[config.mk]
export PLATFORM = asap7
export DESIGN_NAME = upcoin_hash_sequencer
export DESIGN_NICKNAME = d
export VERILOG_FILES = /design/src/rtl/upcoin_pkg.sv /design/src/rtl/upcoin_round_counter.sv /design/src/rtl/upcoin_hash_sequencer.sv
export SDC_FILE = /design/constraint.sdc
export NUM_CORES = 1
export LEC_CHECK = 0
export BUFFER_PORTS_ARGS = -buffer_cell BUFx2_ASAP7_75t_R
export CAP_MARGIN = 20
export CORE_ASPECT_RATIO = 1.2
export CORE_MARGIN = 1
export CORE_UTILIZATION = 60
export CORNER = BC
export DETAILED_ROUTE_END_ITERATION = 10
export PLACE_DENSITY = 0.95
export SLEW_MARGIN = 0
export SYNTH_ARGS = -nofsm -noshare
export SYNTH_HDL_FRONTEND = slang
export SYNTH_SLANG_ARGS = --single-unit
[constraint.sdc]
# times in ps, capacitances in fF
create_clock -name clk -period 510 [get_ports clk]
set_clock_uncertainty 20 [all_clocks]
set_input_delay 51 -clock clk [delete_from_list [all_inputs] [get_ports clk]]
set_output_delay 51 -clock clk [all_outputs]
set_load 1 [all_outputs]
[src/rtl/upcoin_pkg.sv]
// rtl/upcoin_pkg.sv - shared types and constants for the SHA-256 block sequencer
package upcoin_pkg;

  typedef enum logic [1:0] {IDLE, ROUND, UPDATE, OUT} seq_state_t;

  localparam int SCHED_WORDS = 16;
  localparam int MAX_ROUNDS  = 64;

endpackage

[src/rtl/upcoin_round_counter.sv]
// rtl/upcoin_round_counter.sv - round index counter with terminal flag at ROUNDS-1
module upcoin_round_counter #(
  parameter int ROUNDS = 64
) (
  input  logic       clk,
  input  logic       reset_n,
  input  logic       clr_i,
  input  logic       en_i,
  output logic [5:0] idx_o,
  output logic       last_o
);

  logic [5:0] cnt_q, cnt_d;

  assign last_o = (cnt_q == 6'(ROUNDS - 1));
  assign idx_o  = cnt_q;

  // Holds at ROUNDS-1 instead of wrapping so the index never leaves the legal range.
  always_comb begin
    cnt_d = cnt_q;
    if (clr_i)
      cnt_d = '0;
    else if (en_i && !last_o)
      cnt_d = cnt_q + 6'd1;
  end

  always_ff @(posedge clk or negedge reset_n) begin
    if (!reset_n)
      cnt_q <= '0;
    else
      cnt_q <= cnt_d;
  end

endmodule

[src/rtl/upcoin_hash_sequencer.sv]
// rtl/upcoin_hash_sequencer.sv - control FSM sequencing SHA-256 compression over 512-bit blocks
module upcoin_hash_sequencer
  import upcoin_pkg::*;
#(
  parameter int ROUNDS  = MAX_ROUNDS,
  parameter int COUNT_W = 16
) (
  input  logic               clk,
  input  logic               reset_n,
  input  logic               blk_valid,
  output logic               blk_ready,
  input  logic               blk_first,
  input  logic               blk_last,
  output logic               init_h,
  output logic               load_blk,
  output logic               round_en,
  output logic [5:0]         round_idx,
  output logic               w_sel,
  output logic               update_h,
  output logic               hash_valid,
  input  logic               hash_ready,
  output logic               busy,
  output logic               seq_err,
  output logic [COUNT_W-1:0] blk_count
);

  seq_state_t         state_q, state_d;
  logic               last_q, last_d;
  logic               chain_open_q, chain_open_d;
  logic [COUNT_W-1:0] count_q, count_d;
  logic               rnd_clr;
  logic [5:0]         rnd_idx;
  logic               rnd_term;

  upcoin_round_counter #(.ROUNDS(ROUNDS)) u_rnd (
    .clk     (clk),
    .reset_n (reset_n),
    .clr_i   (rnd_clr),
    .en_i    (round_en),
    .idx_o   (rnd_idx),
    .last_o  (rnd_term)
  );

  assign busy      = (state_q != IDLE);
  assign round_idx = round_en ? rnd_idx : 6'd0;
  assign blk_count = count_q;

  always_comb begin
    state_d      = state_q;
    last_d       = last_q;
    chain_open_d = chain_open_q;
    count_d      = count_q;
    rnd_clr      = 1'b0;
    blk_ready    = 1'b0;
    load_blk     = 1'b0;
    init_h       = 1'b0;
    seq_err      = 1'b0;
    round_en     = 1'b0;
    w_sel        = 1'b0;
    update_h     = 1'b0;
    hash_valid   = 1'b0;
    unique case (state_q)
      IDLE: begin
        blk_ready = reset_n;
        if (blk_valid && reset_n) begin
          // A continuation block with no open message is absorbed as a fresh first block.
          load_blk     = 1'b1;
          init_h       = blk_first | ~chain_open_q;
          seq_err      = ~blk_first & ~chain_open_q;
          rnd_clr      = 1'b1;
          last_d       = blk_last;
          chain_open_d = ~blk_last;
          if (init_h)
            count_d = COUNT_W'(1);
          else if (count_q != '1)
            count_d = count_q + 1'b1;
          state_d = ROUND;
        end
      end
      ROUND: begin
        round_en = 1'b1;
        w_sel    = (rnd_idx >= 6'(SCHED_WORDS));
        if (rnd_term)
          state_d = UPDATE;
      end
      UPDATE: begin
        update_h = 1'b1;
        state_d  = last_q ? OUT : IDLE;
      end
      OUT: begin
        hash_valid = 1'b1;
        if (hash_ready)
          state_d = IDLE;
      end
      default: state_d = IDLE;
    endcase
  end

  always_ff @(posedge clk or negedge reset_n) begin
    if (!reset_n) begin
      state_q      <= IDLE;
      last_q       <= 1'b0;
      chain_open_q <= 1'b0;
      count_q      <= '0;
    end else begin
      state_q      <= state_d;
      last_q       <= last_d;
      chain_open_q <= chain_open_d;
      count_q      <= count_d;
    end
  end

endmodule

[asap7_excerpts/config.mk]
# Some lines of asap7/config.mk
# The design's config.mk overrides what is set with ?=.
export DONT_USE_CELLS          = *x1p*_ASAP7* *xp*_ASAP7*
export DONT_USE_CELLS          += SDF* ICG*
export PLACE_DENSITY ?= 0.60
export MIN_ROUTING_LAYER       ?= M2
export MIN_CLK_ROUTING_LAYER   ?= M4
export MAX_ROUTING_LAYER       ?= M7
[asap7_excerpts/tech.lef]
# Some lines of asap7/lef/asap7_tech_1x_201209.lef
LAYER M1
  TYPE ROUTING ;
  DIRECTION VERTICAL ;
  PITCH 0.036 ;
  WIDTH 0.018 ;
END M1
LAYER M2
  TYPE ROUTING ;
  DIRECTION HORIZONTAL ;
  WIDTH 0.018 ;
  PITCH 0.045 0.036 ;
END M2
LAYER M3
  TYPE ROUTING ;
  DIRECTION VERTICAL ;
  PITCH 0.036 ;
  WIDTH 0.018 ;
END M3
LAYER M4
  TYPE ROUTING ;
  DIRECTION HORIZONTAL ;
  PITCH 0.048 ;
  WIDTH 0.024 ;
END M4
LAYER M5
  TYPE ROUTING ;
  DIRECTION VERTICAL ;
  PITCH 0.048 ;
  WIDTH 0.024 ;
END M5
LAYER M6
  TYPE ROUTING ;
  DIRECTION HORIZONTAL ;
  PITCH 0.064 ;
  WIDTH 0.032 ;
END M6
LAYER M7
  TYPE ROUTING ;
  DIRECTION VERTICAL ;
  PITCH 0.064 ;
  WIDTH 0.032 ;
  TYPE ROUTING ;
  DIRECTION VERTICAL ;
END M7
# Some lines of asap7/lef/asap7sc7p5t_28_R_1x_220121a.lef
SITE asap7sc7p5t
  CLASS CORE ;
  SIZE 0.054 BY 0.270 ;
END asap7sc7p5t
[asap7_excerpts/setRC.tcl]
# Some lines of asap7/setRC.tcl
# kohm/um and fF/um, for estimates until the routed wires are extracted.
set_layer_rc -layer M2 -resistance 4.62311E-02 -capacitance 1.84542E-01
set_layer_rc -layer M3 -resistance 3.63251E-02 -capacitance 1.53955E-01
set_layer_rc -layer M4 -resistance 2.03083E-02 -capacitance 1.89434E-01
set_layer_rc -layer M5 -resistance 1.93005E-02 -capacitance 1.71593E-01
set_layer_rc -layer M6 -resistance 1.18619E-02 -capacitance 1.76146E-01
set_layer_rc -layer M7 -resistance 1.25311E-02 -capacitance 1.47030E-01
set_wire_rc -signal -resistance 3.23151E-02 -capacitance 1.73323E-01
set_wire_rc -clock -resistance 5.13971E-02 -capacitance 1.44549E-01
[asap7_excerpts/cells.lib]
/* Excerpt of the cell library that the flow read, with its values unchanged. It holds, for a
   selection of cell families, the type with the most instances after synthesis of the first run. It
   also covers part of the worst setup path after synthesis of the first run. Some of that path's
   arcs have their delay table, in full. Further tables are examples, with their first few index
   points only. Units and nominal conditions, the same in each file, are given once. Other cells,
   attributes and tables are omitted. */
/* asap7/lib/NLDM/asap7sc7p5t_INVBUF_RVT_FF_nldm_220122.lib.gz */
library (asap7sc7p5t_INVBUF_RVT_FF_nldm_211120) {
  delay_model : table_lookup;
  capacitive_load_unit (1,ff);
  leakage_power_unit : "1pW";
  time_unit : "1ps";
  voltage_unit : "1V";
  input_threshold_pct_fall : 50;
  input_threshold_pct_rise : 50;
  nom_temperature : 0;
  nom_voltage : 0.77;
  output_threshold_pct_fall : 50;
  output_threshold_pct_rise : 50;
  slew_lower_threshold_pct_fall : 10;
  slew_lower_threshold_pct_rise : 10;
  slew_upper_threshold_pct_fall : 90;
  slew_upper_threshold_pct_rise : 90;
  operating_conditions (PVT_0P77V_0C) {
    process : 1;
    temperature : 0;
    voltage : 0.77;
  }
  cell (INVx1_ASAP7_75t_R) {
    area : 0.04374;
    leakage_power () {
      value : 32.6162;
    }
    pin (Y) {
      direction : output;
      function : "!A";
    }
    pin (A) {
      direction : input;
      capacitance : 0.683716;
      rise_capacitance : 0.683678;
      fall_capacitance : 0.683716;
    }
  }
}
/* asap7/lib/NLDM/asap7sc7p5t_SIMPLE_RVT_FF_nldm_211120.lib.gz */
library (asap7sc7p5t_SIMPLE_RVT_FF_nldm_250407) {
  lu_table_template (delay_template_7x7) {
    variable_1 : input_net_transition;
    variable_2 : total_output_net_capacitance;
  }
  power_lut_template (power_template_7x7) {
    variable_1 : input_transition_time;
    variable_2 : total_output_net_capacitance;
  }
  cell (NAND2x2_ASAP7_75t_R) {
    area : 0.1458;
    pin (Y) {
      direction : output;
      function : "(!A) + (!B)";
      timing () {
        related_pin : "A";
        timing_sense : negative_unate;
        timing_type : combinational;
        cell_fall (delay_template_7x7) {
          index_1 ("5, 10, 20, 40, 80, 160, 320");
          index_2 ("1.44, 2.88, 5.76, 11.52, 23.04, 46.08, 92.16");
          values ( \
            "5.64315, 7.15703, 10.1113, 15.9659, 27.6464, 50.9501, 97.5674", \
            "6.47203, 8.15721, 11.1602, 17.0432, 28.7303, 52.0622, 98.6618", \
            "7.55502, 9.50071, 12.9205, 19.0294, 30.757, 54.0853, 100.771", \
            "8.84472, 11.3247, 15.4334, 22.4071, 34.7201, 58.1157, 104.785", \
            "9.82737, 13.1816, 18.6241, 27.1977, 41.3642, 66.0782, 112.858", \
            "9.48937, 14.1898, 21.6248, 33.0977, 50.7967, 79.3096, 128.75", \
            "6.15772, 12.6646, 22.8923, 38.6075, 62.0056, 97.6461, 154.945" \
          );
        }
      }
    }
    pin (A) {
      direction : input;
      capacitance : 2.09909;
      rise_capacitance : 2.09909;
      fall_capacitance : 2.03619;
    }
    pin (B) {
      direction : input;
      capacitance : 2.22176;
      rise_capacitance : 2.21795;
      fall_capacitance : 2.22176;
    }
  }
  cell (NOR2x1_ASAP7_75t_R) {
    area : 0.08748;
    cell_leakage_power : 45.8729;
    leakage_power () {
      value : 45.8729;
    }
    pin (Y) {
      direction : output;
      function : "(!A * !B)";
      internal_power () {
        related_pin : "B";
        rise_power (power_template_7x7) {
          index_1 ("5, 10");
          index_2 ("0.72, 1.44, 2.88");
          values ( \
            "0.582777, 0.596245, 0.607077", \
            "0.567803, 0.578972, 0.593691" \
          );
        }
      }
    }
    pin (A) {
      direction : input;
      capacitance : 1.08944;
      rise_capacitance : 1.05275;
      fall_capacitance : 1.08944;
    }
    pin (B) {
      direction : input;
      capacitance : 1.10419;
      rise_capacitance : 1.10419;
      fall_capacitance : 1.10223;
    }
  }
}
/* asap7/lib/NLDM/asap7sc7p5t_SEQ_RVT_FF_nldm_220123.lib */
library (asap7sc7p5t_SEQ_RVT_FF_nldm_220123) {
  lu_table_template (delay_template_7x7) {
    variable_1 : input_net_transition;
    variable_2 : total_output_net_capacitance;
  }
  power_lut_template (passive_power_template_7x1) {
    variable_1 : input_transition_time;
  }
  cell (DFFASRHQNx1_ASAP7_75t_R) {
    area : 0.37908;
    leakage_power () {
      value : 190.671;
    }
    pin (QN) {
      direction : output;
      function : "IQN";
      timing () {
        related_pin : "CLK";
        timing_sense : non_unate;
        timing_type : rising_edge;
        cell_rise (delay_template_7x7) {
          index_1 ("5, 10, 20, 40, 80, 160, 320");
          index_2 ("0.72, 1.44, 2.88, 5.76, 11.52, 23.04, 46.08");
          values ( \
            "36.9439, 40.4758, 46.3054, 55.9834, 72.4464, 103.23, 163.707", \
            "38.459, 42.001, 47.8334, 57.5094, 74.0094, 104.727, 165.441", \
            "41.1668, 44.7092, 50.5411, 60.2201, 76.7139, 107.432, 168.159", \
            "45.1073, 48.6359, 54.4694, 64.1477, 80.6348, 111.372, 172.001", \
            "50.24, 53.786, 59.6159, 69.2883, 85.7843, 116.456, 177.253", \
            "56.9003, 60.432, 66.263, 75.9417, 92.3965, 123.158, 183.723", \
            "64.9872, 68.507, 74.3301, 83.9773, 100.474, 131.281, 191.669" \
          );
        }
      }
    }
    pin (CLK) {
      direction : input;
      capacitance : 0.503152;
      rise_capacitance : 0.503152;
      fall_capacitance : 0.502958;
      internal_power () {
        when : "(!D * !RESETN * !SETN * !QN)";
        rise_power (passive_power_template_7x1) {
          index_1 ("5, 10");
          values ( \
            "0.3345, 0.32966" \
          );
        }
      }
    }
    pin (D) {
      direction : input;
      capacitance : 0.623429;
      rise_capacitance : 0.623429;
      fall_capacitance : 0.620511;
    }
    pin (RESETN) {
      direction : input;
      capacitance : 0.802909;
      rise_capacitance : 0.802909;
      fall_capacitance : 0.800303;
    }
    pin (SETN) {
      direction : input;
      capacitance : 1.16446;
      rise_capacitance : 1.16211;
      fall_capacitance : 1.16446;
    }
    ff (IQN,IQNN) {
      clear : "!SETN";
      clocked_on : "CLK";
      next_state : "!D";
      preset : "!RESETN";
    }
  }
}
# == Word level (Yosys, flattened, before mapping) ==
# Index checks and enable logic that the tools add are counted.
# word_totals
regBits,26
wordCells,52
# op_classes
add_sub_neg,2
magnitude_cmp,1
n_eq_ne,8
mux,21
n_bitwise,5
n_reduce_logical,10
# op_table
operator,n
$mux W16,2
$mux W6,3
$add A16 B1 Y16 const B,1
$ne A16 B16 Y1 const B,1
$mux W1,11
$mux W2,4
$pmux W2 S4,1
$add A6 B1 Y6 const B,1
$eq A6 B6 Y1 const B,1
$ge A6 B5 Y1 const B,1
$reduce_and A3 Y1,2
$reduce_bool A2 Y1,3
$eq A2 B2 Y1 const B,2
$ne A2 B2 Y1 const B,2
$not A1 Y1,3
$eq A2 B1 Y1 const B,1
$logic_and A1 B1 Y1,2
$logic_not A2 Y1,1
$ne A2 B1 Y1 const B,1
$reduce_and A2 Y1,1
$and A1 B1 Y1,1
$logic_not A1 Y1,1
$or A1 B1 Y1,1

# == Logic depth before layout (Yosys ltp) ==
# Gate-level depths: netlist of the first run.
# logic_depth
ltp_word,5
depth_mapped,7

# == By module ==
# A second synthesis of the first run with hierarchy kept.
# hier_totals
cells_unflattened,193
area_unflattened_um2,25.748
# by_module_without_submodules
mod,instances,cells_per_inst,area_each_um2,seq_area_each_um2
upcoin_hash_sequencer,1,159,20.835,7.582
upcoin_round_counter,1,34,4.913,2.274

# == Least setup slack after synthesis of the first run ==
# No wires, ideal clock.
# synth_path
kind,register to output
from,register state_q[0]
to,output port seq_err
arrival_time_ps,149.0
required_time_ps,439.0
setup_slack_ps,290.0
path_stages_with_launch,7
n_path_buf,2
cell_sequence,DFFASRHQNx1 -> BUFx3 -> NAND2x2 -> OR3x1 -> INVx2 -> BUFx3 -> AND3x1
# synth_between
elab_chain_len,2
# synth_rtl
element,line,source
from (decl),upcoin_hash_sequencer.sv:27,"seq_state_t state_q, state_d;"
from (signal assigned),upcoin_hash_sequencer.sv:106,state_q <= state_d;
$logic_not A2 Y1,upcoin_hash_sequencer.sv:62,unique case (state_q)
$mux W1,upcoin_hash_sequencer.sv:62,
to (decl),upcoin_hash_sequencer.sv:23,"output logic seq_err,"
# No other way between the ends.

# == Worst setup path in the final report of the first run ==
# layout_path
from,register state_q[0]
to,output port init_h
# layout_between
elab_chain_len,2
# layout_rtl
element,line,source
$logic_not A2 Y1,upcoin_hash_sequencer.sv:62,
$mux W1,upcoin_hash_sequencer.sv:62,
to (decl),upcoin_hash_sequencer.sv:14,"output logic init_h,"
# No other way between the ends.

# == The excerpt's cells in the synthesized netlist of the first run ==
# synth_cells_by_type
cell_type,n,total_area_um2
INVx1,28,1.225
DFFASRHQNx1,26,9.856
NOR2x1,16,1.400
NAND2x2,1,0.146
types not in the excerpt (29),114,11.941
all cells,185,24.567

# == Slew, load and delay along the worst setup path after synthesis of the first run ==
# No wires, ideal clock.
# synth_launch
kind,register to output
launch_clock_arrival_ps,0.0
# synth_arcs
cell_type,pins,edge_in_out,in_slew_ps,output_load_fF,arc_delay_ps,out_arrival_ps
DFFASRHQNx1,CLK -> QN,rise -> rise,0.0,0.69,35.3,35.3
BUFx3,A -> Y,rise -> rise,13.3,8.20,20.8,56.1
NAND2x2,A -> Y,rise -> fall,19.5,2.28,8.6,64.7
OR3x1,C -> Y,fall -> fall,11.1,2.53,26.6,91.3
INVx2,A -> Y,fall -> rise,17.3,6.40,15.7,107.1
BUFx3,A -> Y,rise -> rise,22.2,7.30,22.2,129.3
AND3x1,C -> Y,rise -> rise,17.9,1.00,19.8,149.0
# synth_capture
arrival_time_ps,149.0
required_time_ps,439.0
setup_slack_ps,290.0

==> summary.md, run 1 <==
| Metric | Value |
|---|---|
| CP required | `approximately 440 ps` |
| Count of clock tree sinks | `26` |
| Share of final-layout standard cells stronger than drive strength 1 | `0.3500` |
| Tot GR Track Use | `0.08392` |
| Footprint of the flip-flops and latches | `a little under 10 um2` |
| Part of the cycle the worst path needs | `0.6305` |
| Run status | `finished clean` |
| Die X-Extent | `7.841 um` |
| Classification of the worst setup path | `register to output pin` |
| Ports | `37` |
| Placeable core region | `roughly 39 um2` |
| Static leakage | `roughly 14 nW` |
| Terminus of the critical flop-to-flop path | `blk_count[7]` |
| Post-route minimum period | `~320 ps` |
| Net total in the final layout | `~250` |
| Category of the worst setup path launch point | `register` |
| Final non-filler cell area | `29.10 um2` |
| Final Wtd Congestion | `between 0.5 and 0.6` |
| Share of the synthesized area in the top cell type | `0.4012` |
| Number of instances in the synthesized netlist | `185` |
| Starting DRT DRC Count | `43` |
| Number of buffers inserted to repair setup after CTS | `0` |
| #FFs+latches synth | `26` |
| Number of placed cells counting well taps | `around 290` |
| Worst-case headroom to the max-slew limit | `0.7128` |
| Area of the die | `about 71 um2` |
| Maximum ir drop on the vdd rail | `approximately 5800 uV` |
| Max-cap violations | `0` |
| Maximum number of pins on one net before global-route repair | `30` |
| Antenna diodes | `0` |
| Total number of vias | `~1,900` |
| Half-perimeter wire length of the detailed placement result | `around 350 um` |
| DRC violation count after routing | `0` |
| M4 routed wirelength | `50 um` |
| Endpoint arrival time on the critical path | `251 ps` |
| Post-CTS resize count | `0` |
| Sum of M3 wire segment lengths after detailed routing | `between 200 and 250 um` |
| M2 routed wirelength after detailed routing | `~150 um` |
| Wire per inst | `between 1.5 and 2 um` |
| CP Capture Type | `output pin` |
| Power density of the placed cells | `between 10,000 and 15,000 nW/um2` |
| Fin cells | `just under 300` |
| Unrepaired setup endpoints after global routing | `no` |
| Maximum level of the CTS H-tree | `1` |
| Number of iterations in the first detailed-routing pass | `3` |
| Cell area after technology mapping | `24.57 um2` |
| Clock-pin slew of the registers on the worst-case setup and hold paths | `around 30 ps` |
| Placement Rows | `25` |
| Final-report max-slew violation count | `0` |
| Setup violation total in the final timing report | `0` |
| Post-placement cell area | `between 20 and 30 um2` |
| Multi-input gate area in the final layout | `between 10 and 15 um2` |
| Number of nets still failing antenna checks after routing | `0` |
| Number of unique standard cell types used by synthesis | `33` |
| Maximum clock rate | `approximately 3100 MHz` |
| Synth cell count leaders | `INVx1, DFFASRHQNx1, NOR2x1, OA211x2, OA21x2` |
| Maximum fanout encountered on the critical timing path | `19` |
| Library cell with the highest instance count after synthesis | `INVx1` |
| Avg Synthesized Cell Area | `~0.13 um2` |
| Cell type with the highest aggregate area in the netlist | `DFFASRHQNx1` |
| Count of input and output buffers | `36` |
| First-pass GRT wire length | `around 770 um` |
| Number of clock buffers inserted by TritonCTS | `3` |
| Beginning of the worst register-to-register path | `blk_count[2]` |
| Count of cells along the worst register-to-register path | `4` |
| CTS root buffer | `BUFx2` |
| Total Routed Length | `approximately 460 um` |
| Top flip-flop cell by instance count after synthesis | `DFFASRHQNx1` |
| Post-route setup TNS | `0 ps` |
| Residual overflow from global routing | `0` |
| Synthesis-to-layout area growth | `18.46%` |
| Number of fill cells | `about 210` |
| Final hold violation count | `0` |
| Vias in the first global route | `between 1,500 and 2,000` |
| Clock latency on the worst-skew pair | `roughly 37 ps` |
| CTS tree | `built` |
| Largest cells by area after synthesis | `DFFASRHQNx1, OA211x2, NOR2x1` |
| Maximum buffer depth of the clock tree | `2` |
| Register-to-register path setup slack | `slightly above 200 ps` |
| Chip height | `about 9.0 um` |
| Sequential area share after synthesis | `0.4012` |
| Share of flip-flops with an asynchronous set or reset | `1.000` |
| Initial cell density of the core | `0.6299` |
| Slew at the pin with the worst max-slew slack | `a little over 90 ps` |
| Vias per cell | `around 6.7` |
| Min-Delay Path Class | `input pin to asynchronous set/reset pin` |
| Yosys warning total | `1` |
| CTS hold repair buffers | `0` |
sequential cells by signal, indices dropped and copies added (netlist names):
| register | count |
|---|---|
| blk_count | 16 |
| u_rnd.idx_o | 6 |
| state_q | 2 |
| chain_open_q | 1 |
| last_q | 1 |
power by group:
part           total, mW  leakage, nW  switching, mW  internal [mW]
sequential         0.139         2.86         0.0403         0.0985
combinational      0.165         10.8         0.0780         0.0865
clock             0.0299        0.130         0.0218        0.00811
how the worst max path moves through the flow:
stage	startpoint	end	slack, ps	depth (start not counted)
6_report	state_q[0]	init_h	188	5
5_1_grt	state_q[0]	init_h	178	5
4_1_cts	state_q[0]	init_h	188	5
3_5_place_dp	reset_n	init_h	206	6
3_3_place_gp	reset_n	init_h	208	6
2_1_floorplan	state_q[0]	seq_err	290	6
cell usage in the layout, fill, tap and decap left out, types with 6 or more instances in the layout:
master / n
BUFx2: 39
INVx1: 28
DFFASRHQNx1: 26
TIEHIx1: 26
NOR2x1: 16
OA211x2: 13
OA21x2: 11
OR3x1: 9
AO21x1: 8
OR4x1: 7
OAI21x1: 7
AND2x2: 6
metrics by stage:
stage	worst slack (ps)	hold WS (ps)	total power, mW	util
final	188.5	3.066	0.3332	0.7462
after global routing	177.7	3.483	0.3454	0.7462
after CTS	188.5	3.571	0.3348	0.7462
after detailed placement	206.4	23.20	0.3061	0.7406
after global placement	208.4	21.84	0.3038	0.7406
after floorplan	290.0	14.10	0.2679	-
final cells by class:
type                    count  share of cell area
well taps                  50             0.05010
repair buffers             36             0.09018
multi-input cells         120              0.4304
clock buffers               3            0.007515
tie cells                  26             0.03908
inverters                  29             0.04409
flip-flops and latches     26              0.3387
critical path: stages, from the launching register on:
cell	delay, ps
DFFASRHQNx1	71
NAND2x2	22
OR3x1	39
INVx2	36
AND2x2	28
BUFx2	15
cells by family (layout without fill, tap and decap cells):
family	after synthesis	count (layout)	synth area share
AND/OR/NAND/NOR	67	67	0.2605
flip-flops	26	26	0.4012
buffers and inverters	38	68	0.08724
AO/OA/AOI/OAI	53	53	0.2493
other	1	26	0.001780
metal layers:
layer / up-vias / share of wire / track usage
M1: 737 / - / -
M2: 1058 / 0.33 / 0.1798
M3: 125 / 0.52 / 0.1743
M4: 23 / 0.11 / 0.02603
M5: 0 / 0.039 / 0.02967
M6: 0 / 0 / 0
M7: - / 0 / 0
(Power assumes the default switching activity.)
==> run 2, diff against run 1 <==
--- a/config.mk
+++ b/config.mk
@@ -9,10 +9,10 @@
 export CAP_MARGIN = 20
 export CORE_ASPECT_RATIO = 1.2
 export CORE_MARGIN = 1
-export CORE_UTILIZATION = 60
+export CORE_UTILIZATION = 56
 export CORNER = BC
 export DETAILED_ROUTE_END_ITERATION = 10
-export PLACE_DENSITY = 0.95
+export PLACE_DENSITY = 0.92
 export SLEW_MARGIN = 0
 export SYNTH_ARGS = -nofsm -noshare
 export SYNTH_HDL_FRONTEND = slang
==> constraint.sdc (replaced) <==
# times in ps, capacitances in fF
create_clock -name clk -period 335 [get_ports clk]
set_clock_uncertainty 20 [all_clocks]
set_input_delay 33.5 -clock clk [delete_from_list [all_inputs] [get_ports clk]]
set_output_delay 33.5 -clock clk [all_outputs]
set_load 1 [all_outputs]
==> summary.md, run 2 (synthesis gave the netlist of run 1 again) <==
| Metric | Value |
|---|---|
| Run status | `complete, but fails checks` |
| Violated checks | `negative hold slack` |
| Maximum buffer depth of the clock tree | `2 (unchanged)` |
| Vias in the first global route | `1,853 (+7.0%)` |
| Placeable core region | `42.08 um2 (+7.9%)` |
| Busiest grt layer | `M2` |
| Slew at the pin with the worst max-slew slack | `93.74 ps (+1.854 ps)` |
| Vias per cell | `6.689 (-0.16%)` |
| Critical path's slowest cell | `DFFASRHQNx1` |
| Maximum number of pins on one net before global-route repair | `29 (-3.3%)` |
| CP Buf/Inv Count | `2 (unchanged)` |
| Static leakage | `14.43 nW (+4.8%)` |
| Initial cell density of the core | `0.5838 (-0.04605)` |
| CTS tree | `built` |
| Tot GR Track Use | `0.08383 (about the same)` |
| Area of the die | `74.47 um2 (+5.4%)` |
| Maximum clock rate | `roughly 3300 MHz` |
| Half-perimeter wire length of the detailed placement result | `360.7 um (+2.4%)` |
| Number of gates on the worst path with buffers counted | `5 (unchanged)` |
| Final hold violation count | `1 (+1)` |
| Placement Rows | `26 (+4.0%)` |
| First-pass GRT wire length | `815 um (+6.4%)` |
| CTS root buffer | `BUFx2` |
| Count of clock tree sinks | `26 (unchanged)` |
| Setup violation total in the final timing report | `0 (unchanged)` |
| Part of the total power dissipated in sequential elements | `0.404 (-0.012)` |
| Worst-path cell chain | `NAND2x2 > OR3x1 > INVx2 > AND2x2 > BUFx2` |
| DRC violation count after routing | `0 (unchanged)` |
| Antenna diodes | `0 (unchanged)` |
| Endpoint arrival time on the critical path | `253 ps (+3 ps)` |
| Flip-flop count of the largest register after layout | `16 (unchanged)` |
| Most common cell after layout, fill and taps aside | `BUFx2` |
| Die X-Extent | `8.046 um (+2.6%)` |
| Part of the cycle the worst path needs | `0.9164` |
| Category of the worst setup path launch point | `register` |
| Post-route minimum period | `between 300 and 400 ps` |
| Footprint of the flip-flops and latches | `9.856 um2 (unchanged)` |
| Wire per inst | `1.666 um (+4.5%)` |
| Net Sw Power | `218.9 uW (+56%)` |
| Residual overflow from global routing | `0 (unchanged)` |
| Clock-pin slew of the registers on the worst-case setup and hold paths | `32 ps (about the same)` |
| Classification of the worst setup path | `register to output pin` |
| Total number of vias | `2,000 (+2.9%)` |
| Share of final-layout standard cells stronger than drive strength 1 | `0.3684 (+0.01842)` |
| Max-cap violations | `0 (unchanged)` |
| Ports | `37 (unchanged)` |
| Number of clock buffers inserted by TritonCTS | `3 (unchanged)` |
| Beginning of the worst register-to-register path | `state_q[0]` |
| Register-to-register path setup slack | `63 ps (-145 ps)` |
| CP Capture Type | `output pin` |
| Maximum ir drop on the vdd rail | `3422 uV (-41%)` |
| Post-route setup TNS | `0 ps (unchanged)` |
| Commonest cells after routing, fill and taps aside | `BUFx2, INVx1, DFFASRHQNx1, TIEHIx1, NOR2x1` |
| Count of cells along the worst register-to-register path | `5 (+1)` |
| Final Wtd Congestion | `0.5272 (+3.1%)` |
| Combinational cell fraction of total power | `0.478 (-0.016)` |
| Starting DRT DRC Count | `74 (+72%)` |
| Multi-input gate area in the final layout | `12.52 um2 (unchanged)` |
| Global Route M3 Usage | `0.1749 (+0.0006140)` |
| Internal power contribution | `308.4 uW (+60%)` |
| Total Routed Length | `498 um (+7.8%)` |
| CP endpoint | `init_h` |
| Maximum level of the CTS H-tree | `1 (unchanged)` |
| Number of nets still failing antenna checks after routing | `0 (unchanged)` |
| Number of iterations in the first detailed-routing pass | `3 (unchanged)` |
| Chip height | `9.255 um (+2.7%)` |
| M2 usage | `0.1778 (-0.001986)` |
| Clk network pwr share | `0.118 (+0.028)` |
| Maximum fanout encountered on the critical timing path | `19 (unchanged)` |
| Clock latency on the worst-skew pair | `38 ps (about the same)` |
| Terminus of the critical flop-to-flop path | `blk_count[12]` |
| Slowest cell delay on critical path | `71 ps (about the same)` |
| Final-report max-slew violation count | `0 (unchanged)` |
| Power, Total | `527.4 uW (+58%)` |
| Switching share of total power | `0.4152 (-0.005197)` |
| Launch point of the worst path | `state_q[0]` |
| Count of input and output buffers | `36 (unchanged)` |
| Power density of the placed cells | `17,690 nW/um2 (+54%)` |
| Utilization of the core after routing | `0.7086 (-0.03758)` |
| CP required | `282 ps (-158 ps)` |
| Largest delay contributor family on the critical path | `simple AND/OR/NAND/NOR gates` |
| Min-Delay Path Class | `input pin to asynchronous set/reset pin` |
| Hold slack final | `-0.008306 ps (-3.074 ps)` |
| Worst-case headroom to the max-slew limit | `0.7071 (-0.005795)` |
| Unrepaired setup endpoints after global routing | `no` |
| Synthesis-to-layout area growth | `21.37%` |
| Net total in the final layout | `254 (+2.4%)` |
| M4 Use GR | `0.01913 (-0.006903)` |
| Number of fill cells | `239 (+17%)` |
## run 2: cell types whose count changed in the layout (fill, tap and decap cells not counted), sizes merged
cell,delta
BUF,+7
## run 2: worst min path at each step
stage	end	slack [ps]	start
global placement	blk_count[4]	21	blk_count[4]
global route	state_q[0]	1	reset_n
CTS	state_q[1]	2	reset_n
detailed placement	blk_count[4]	22	blk_count[4]
finish	blk_count[8]	-0.008	reset_n
floorplan	blk_count[0]	-3	reset_n
## run 2: power groups by stage
stage | sequential [mW] | clock [mW] | combinational, mW
after floorplan | 0.196 | 0 | 0.212
after global placement | 0.214 | 0 | 0.249
after detailed placement | 0.216 | 0 | 0.252
after CTS | 0.212 | 0.0621 | 0.254
after global routing | 0.216 | 0.0645 | 0.265
final | 0.213 | 0.0620 | 0.252
## run 2: final cells by class
cell class                 count  area share
tap                           52     0.05086
inverter                      29     0.04303
multi-input combinational    120      0.4200
clock buffer                   4     0.01320
timing repair buffer          42      0.1042
sequential                    26      0.3306
tie                           26     0.03814
## run 2: through the flow
stage          worst slack, ps  std cells  area [um2]
2_1_floorplan            117.4        210       25.66
3_3_place_gp             75.43        292       29.20
3_5_place_dp             71.30        292       29.20
4_1_cts                  29.37        299       29.82
5_1_grt                  20.15        299       29.82
6_report                 28.02        299       29.82
## run 2: what timing repair did
action	in CTS	in global routing
setup buffers	0	0
hold buffers	3	0
endpoints found under the hold margin	29	0
gates resized for setup	0	0
endpoints found under the setup margin	0	0
## run 2: worst min-delay path: cells and delay by family
kind                   cells  cell delay (ps)
buffers and inverters      3               51
## run 2: layer usage
layer | wire, um | part of all wire | vias to the layer above
M1 | - | - | 750
M2 | 172 | 0.35 | 1095
M3 | 260 | 0.52 | 133
M4 | 44 | 0.088 | 22
M5 | 21 | 0.042 | 0
M6 | 0 | 0 | 0
M7 | 0 | 0 | -
==> run 3, diff against run 2 <==
--- a/config.mk
+++ b/config.mk
@@ -7,12 +7,15 @@
 export LEC_CHECK = 0
 export BUFFER_PORTS_ARGS = -buffer_cell BUFx2_ASAP7_75t_R
 export CAP_MARGIN = 20
+export CELL_PAD_IN_SITES_DETAIL_PLACEMENT = 2
+export CELL_PAD_IN_SITES_GLOBAL_PLACEMENT = 2
 export CORE_ASPECT_RATIO = 1.2
 export CORE_MARGIN = 1
-export CORE_UTILIZATION = 56
+export CORE_UTILIZATION = 36
 export CORNER = BC
+export CTS_BUF_LIST = BUFx16f_ASAP7_75t_R
 export DETAILED_ROUTE_END_ITERATION = 10
-export PLACE_DENSITY = 0.92
+export PLACE_DENSITY = 0.91
 export SLEW_MARGIN = 0
 export SYNTH_ARGS = -nofsm -noshare
 export SYNTH_HDL_FRONTEND = slang
==> constraint.sdc (replaced) <==
# times in ps, capacitances in fF
create_clock -name clk -period 290 [get_ports clk]
set_clock_uncertainty 20 [all_clocks]
set_input_delay 29 -clock clk [delete_from_list [all_inputs] [get_ports clk]]
set_output_delay 29 -clock clk [all_outputs]
set_load 1 [all_outputs]
==> summary.md, run 3 (synthesis gave the netlist of run 1 again) <==
| Metric | Value |
|---|---|
| Initial cell density of the core | `0.3673 (-0.2165)` |
| Hold path startpoint | `blk_last` |
| Clock-pin slew of the registers on the worst-case setup and hold paths | `10 ps (-22 ps)` |
| Internal power contribution | `425.0 uW (+38%)` |
| Total number of vias | `1,976 (-1.2%)` |
| Net Sw Power | `268.4 uW (+23%)` |
| Number of buffers inserted to repair setup after CTS | `0 (unchanged)` |
| CTS hold repair buffers | `0 (-3)` |
| Post-CTS resize count | `0 (unchanged)` |
| Clock latency on the worst-skew pair | `30 ps (-8 ps)` |
| Placement Rows | `33 (+27%)` |
| Placeable core region | `66.88 um2 (+59%)` |
| Classification of the worst setup path | `register to output pin` |
| Final hold violation count | `0 (-1)` |
| Final Wtd Congestion | `0.5288 (+0.30%)` |
| CP Capture Type | `output pin` |
| Static leakage | `15.22 nW (+5.4%)` |
| Max-cap violations | `0 (unchanged)` |
| Commonest cells after routing, fill and taps aside | `BUFx2, INVx1, DFFASRHQNx1, TIEHIx1, NOR2x1` |
| CTS tree | `built` |
| Hold-critical path depth | `3` |
| CTS root buffer | `BUFx16f` |
| Post-route minimum period | `approximately 260 ps` |
| Terminus of the critical flop-to-flop path | `blk_count[13]` |
| Flip-flop count of the largest register after layout | `16 (unchanged)` |
| Worst-case headroom to the max-slew limit | `0.7174 (+0.01037)` |
| Multi-input gate area in the final layout | `12.52 um2 (unchanged)` |
| Count of clock tree sinks | `26 (unchanged)` |
| Category of the worst setup path launch point | `register` |
| Most common cell after layout, fill and taps aside | `BUFx2` |
| Maximum number of pins on one net before global-route repair | `29 (unchanged)` |
| Power, Total | `693.4 uW (+31%)` |
| Vias per cell | `6.333 (-5.3%)` |
| Uppermost signal routing layer after detailed routing | `M5` |
| Min-Delay Path Class | `input pin to register` |
| Post-route setup TNS | `0 ps (unchanged)` |
| Count of cells along the worst register-to-register path | `4 (-1)` |
| Power density of the placed cells | `22,510 nW/um2 (+27%)` |
| Number of clock buffers inserted by TritonCTS | `3 (unchanged)` |
| Setup violation total in the final timing report | `0 (unchanged)` |
| Footprint of the flip-flops and latches | `9.856 um2 (unchanged)` |
| Beginning of the worst register-to-register path | `blk_count[5]` |
| Slew at the pin with the worst max-slew slack | `90.43 ps (-3.317 ps)` |
| M2 routed wirelength after detailed routing | `220 um (+28%)` |
| Ports | `37 (unchanged)` |
| Sink of the worst hold path | `chain_open_q` |
| Utilization of the core after routing | `0.4607 (-0.2479)` |
| Final-report max-slew violation count | `0 (unchanged)` |
| Half-perimeter wire length of the detailed placement result | `446.4 um (+24%)` |
| Wire per inst | `1.942 um (+17%)` |
| Total Routed Length | `606 um (+22%)` |
| Maximum buffer depth of the clock tree | `2 (unchanged)` |
| Run status | `finished clean` |
| Unrepaired setup endpoints after global routing | `no` |
| Combinational cell fraction of total power | `0.426 (-0.052)` |
| M4 routed wirelength | `38 um (-14%)` |
| Antenna diodes | `0 (unchanged)` |
| Number of nets still failing antenna checks after routing | `0 (unchanged)` |
| Part of the total power dissipated in sequential elements | `0.359 (-0.045)` |
| Switching share of total power | `0.3870 (-0.02812)` |
| Residual overflow from global routing | `0 (unchanged)` |
| Die X-Extent | `9.541 um (+19%)` |
| CP required | `241 ps (-40 ps)` |
| Clk network pwr share | `0.215 (+0.097)` |
| Maximum clock rate | `a little under 4000 MHz` |
| Sum of M3 wire segment lengths after detailed routing | `327 um (+26%)` |
| Tot GR Track Use | `0.07320 (-0.01063)` |
| Launch point of the worst path | `state_q[0]` |
| Maximum ir drop on the vdd rail | `4287 uV (+25%)` |
| Endpoint arrival time on the critical path | `208 ps (-45 ps)` |
| DRC violation count after routing | `0 (unchanged)` |
| Part of the cycle the worst path needs | `0.8864` |
| Maximum level of the CTS H-tree | `1 (unchanged)` |
| Share of final-layout standard cells stronger than drive strength 1 | `0.3659 (-0.002567)` |
| Area of the die | `105.4 um2 (+42%)` |
| Synthesis-to-layout area growth | `25.40%` |
| Number of iterations in the first detailed-routing pass | `3 (unchanged)` |
| Starting DRT DRC Count | `49 (-34%)` |
| Number of fill cells | `443 (+85%)` |
| Chip height | `11.05 um (+19%)` |
| Net total in the final layout | `253 (-0.39%)` |
| Maximum fanout encountered on the critical timing path | `19 (unchanged)` |
| Count of input and output buffers | `36 (unchanged)` |
| Register-to-register path setup slack | `51 ps (-12 ps)` |
| Vias in the first global route | `2,010 (+8.5%)` |
| First-pass GRT wire length | `984 um (+21%)` |
run 3: area by class of cell:
type,count,area share
well taps,66,0.06247
inverters,29,0.04165
clock inverters,1,0.002366
repair buffers,41,0.09891
tie cells,26,0.03691
clock buffers,3,0.03124
multi-input cells,120,0.4065
flip-flops and latches,26,0.3199
run 3: power by group through the flow:
stage               clock, mW  combinational (mW)  sequential (mW)
floorplan                   0               0.245            0.226
global placement            0               0.292            0.248
detailed placement          0               0.297            0.251
CTS                     0.151               0.298            0.249
global route            0.155               0.312            0.253
finish                  0.149               0.295            0.249
run 3: metal layers:
layer / track usage / up-vias
M6: 0 / 0
M4: 0.01820 / 19
M2: 0.1480 / 1121
M3: 0.1648 / 88
M1: - / 748
M5: 0.02162 / 0
M7: 0 / -
run 3: how the worst max path moves through the flow:
stage                                to  slack (ps)
after floorplan           blk_count[13]          72
after global placement     blk_count[7]          57
after detailed placement   blk_count[7]          54
after CTS                         w_sel          34
after global routing             init_h          26
final                            init_h          33
run 3: worst max-delay path, stage by stage, from the launching register on:
cell and delay [ps]:
DFFASRHQNx1 67, NAND2x2 21, OR3x1 20, INVx2 23
AND2x2 28, BUFx2 15
run 3: through the flow:
stage / hold slack, ps / worst slack (ps) / instances / cell area, um2
2_1_floorplan: -7.904 / 72.42 / 210 / 25.66
3_3_place_gp: 22.71 / 56.90 / 307 / 29.70
3_5_place_dp: 22.48 / 54.41 / 307 / 29.70
4_1_cts: 0.4067 / 34.07 / 311 / 30.73
5_1_grt: 3.170 / 25.83 / 312 / 30.81
6_report: 1.942 / 32.96 / 312 / 30.81
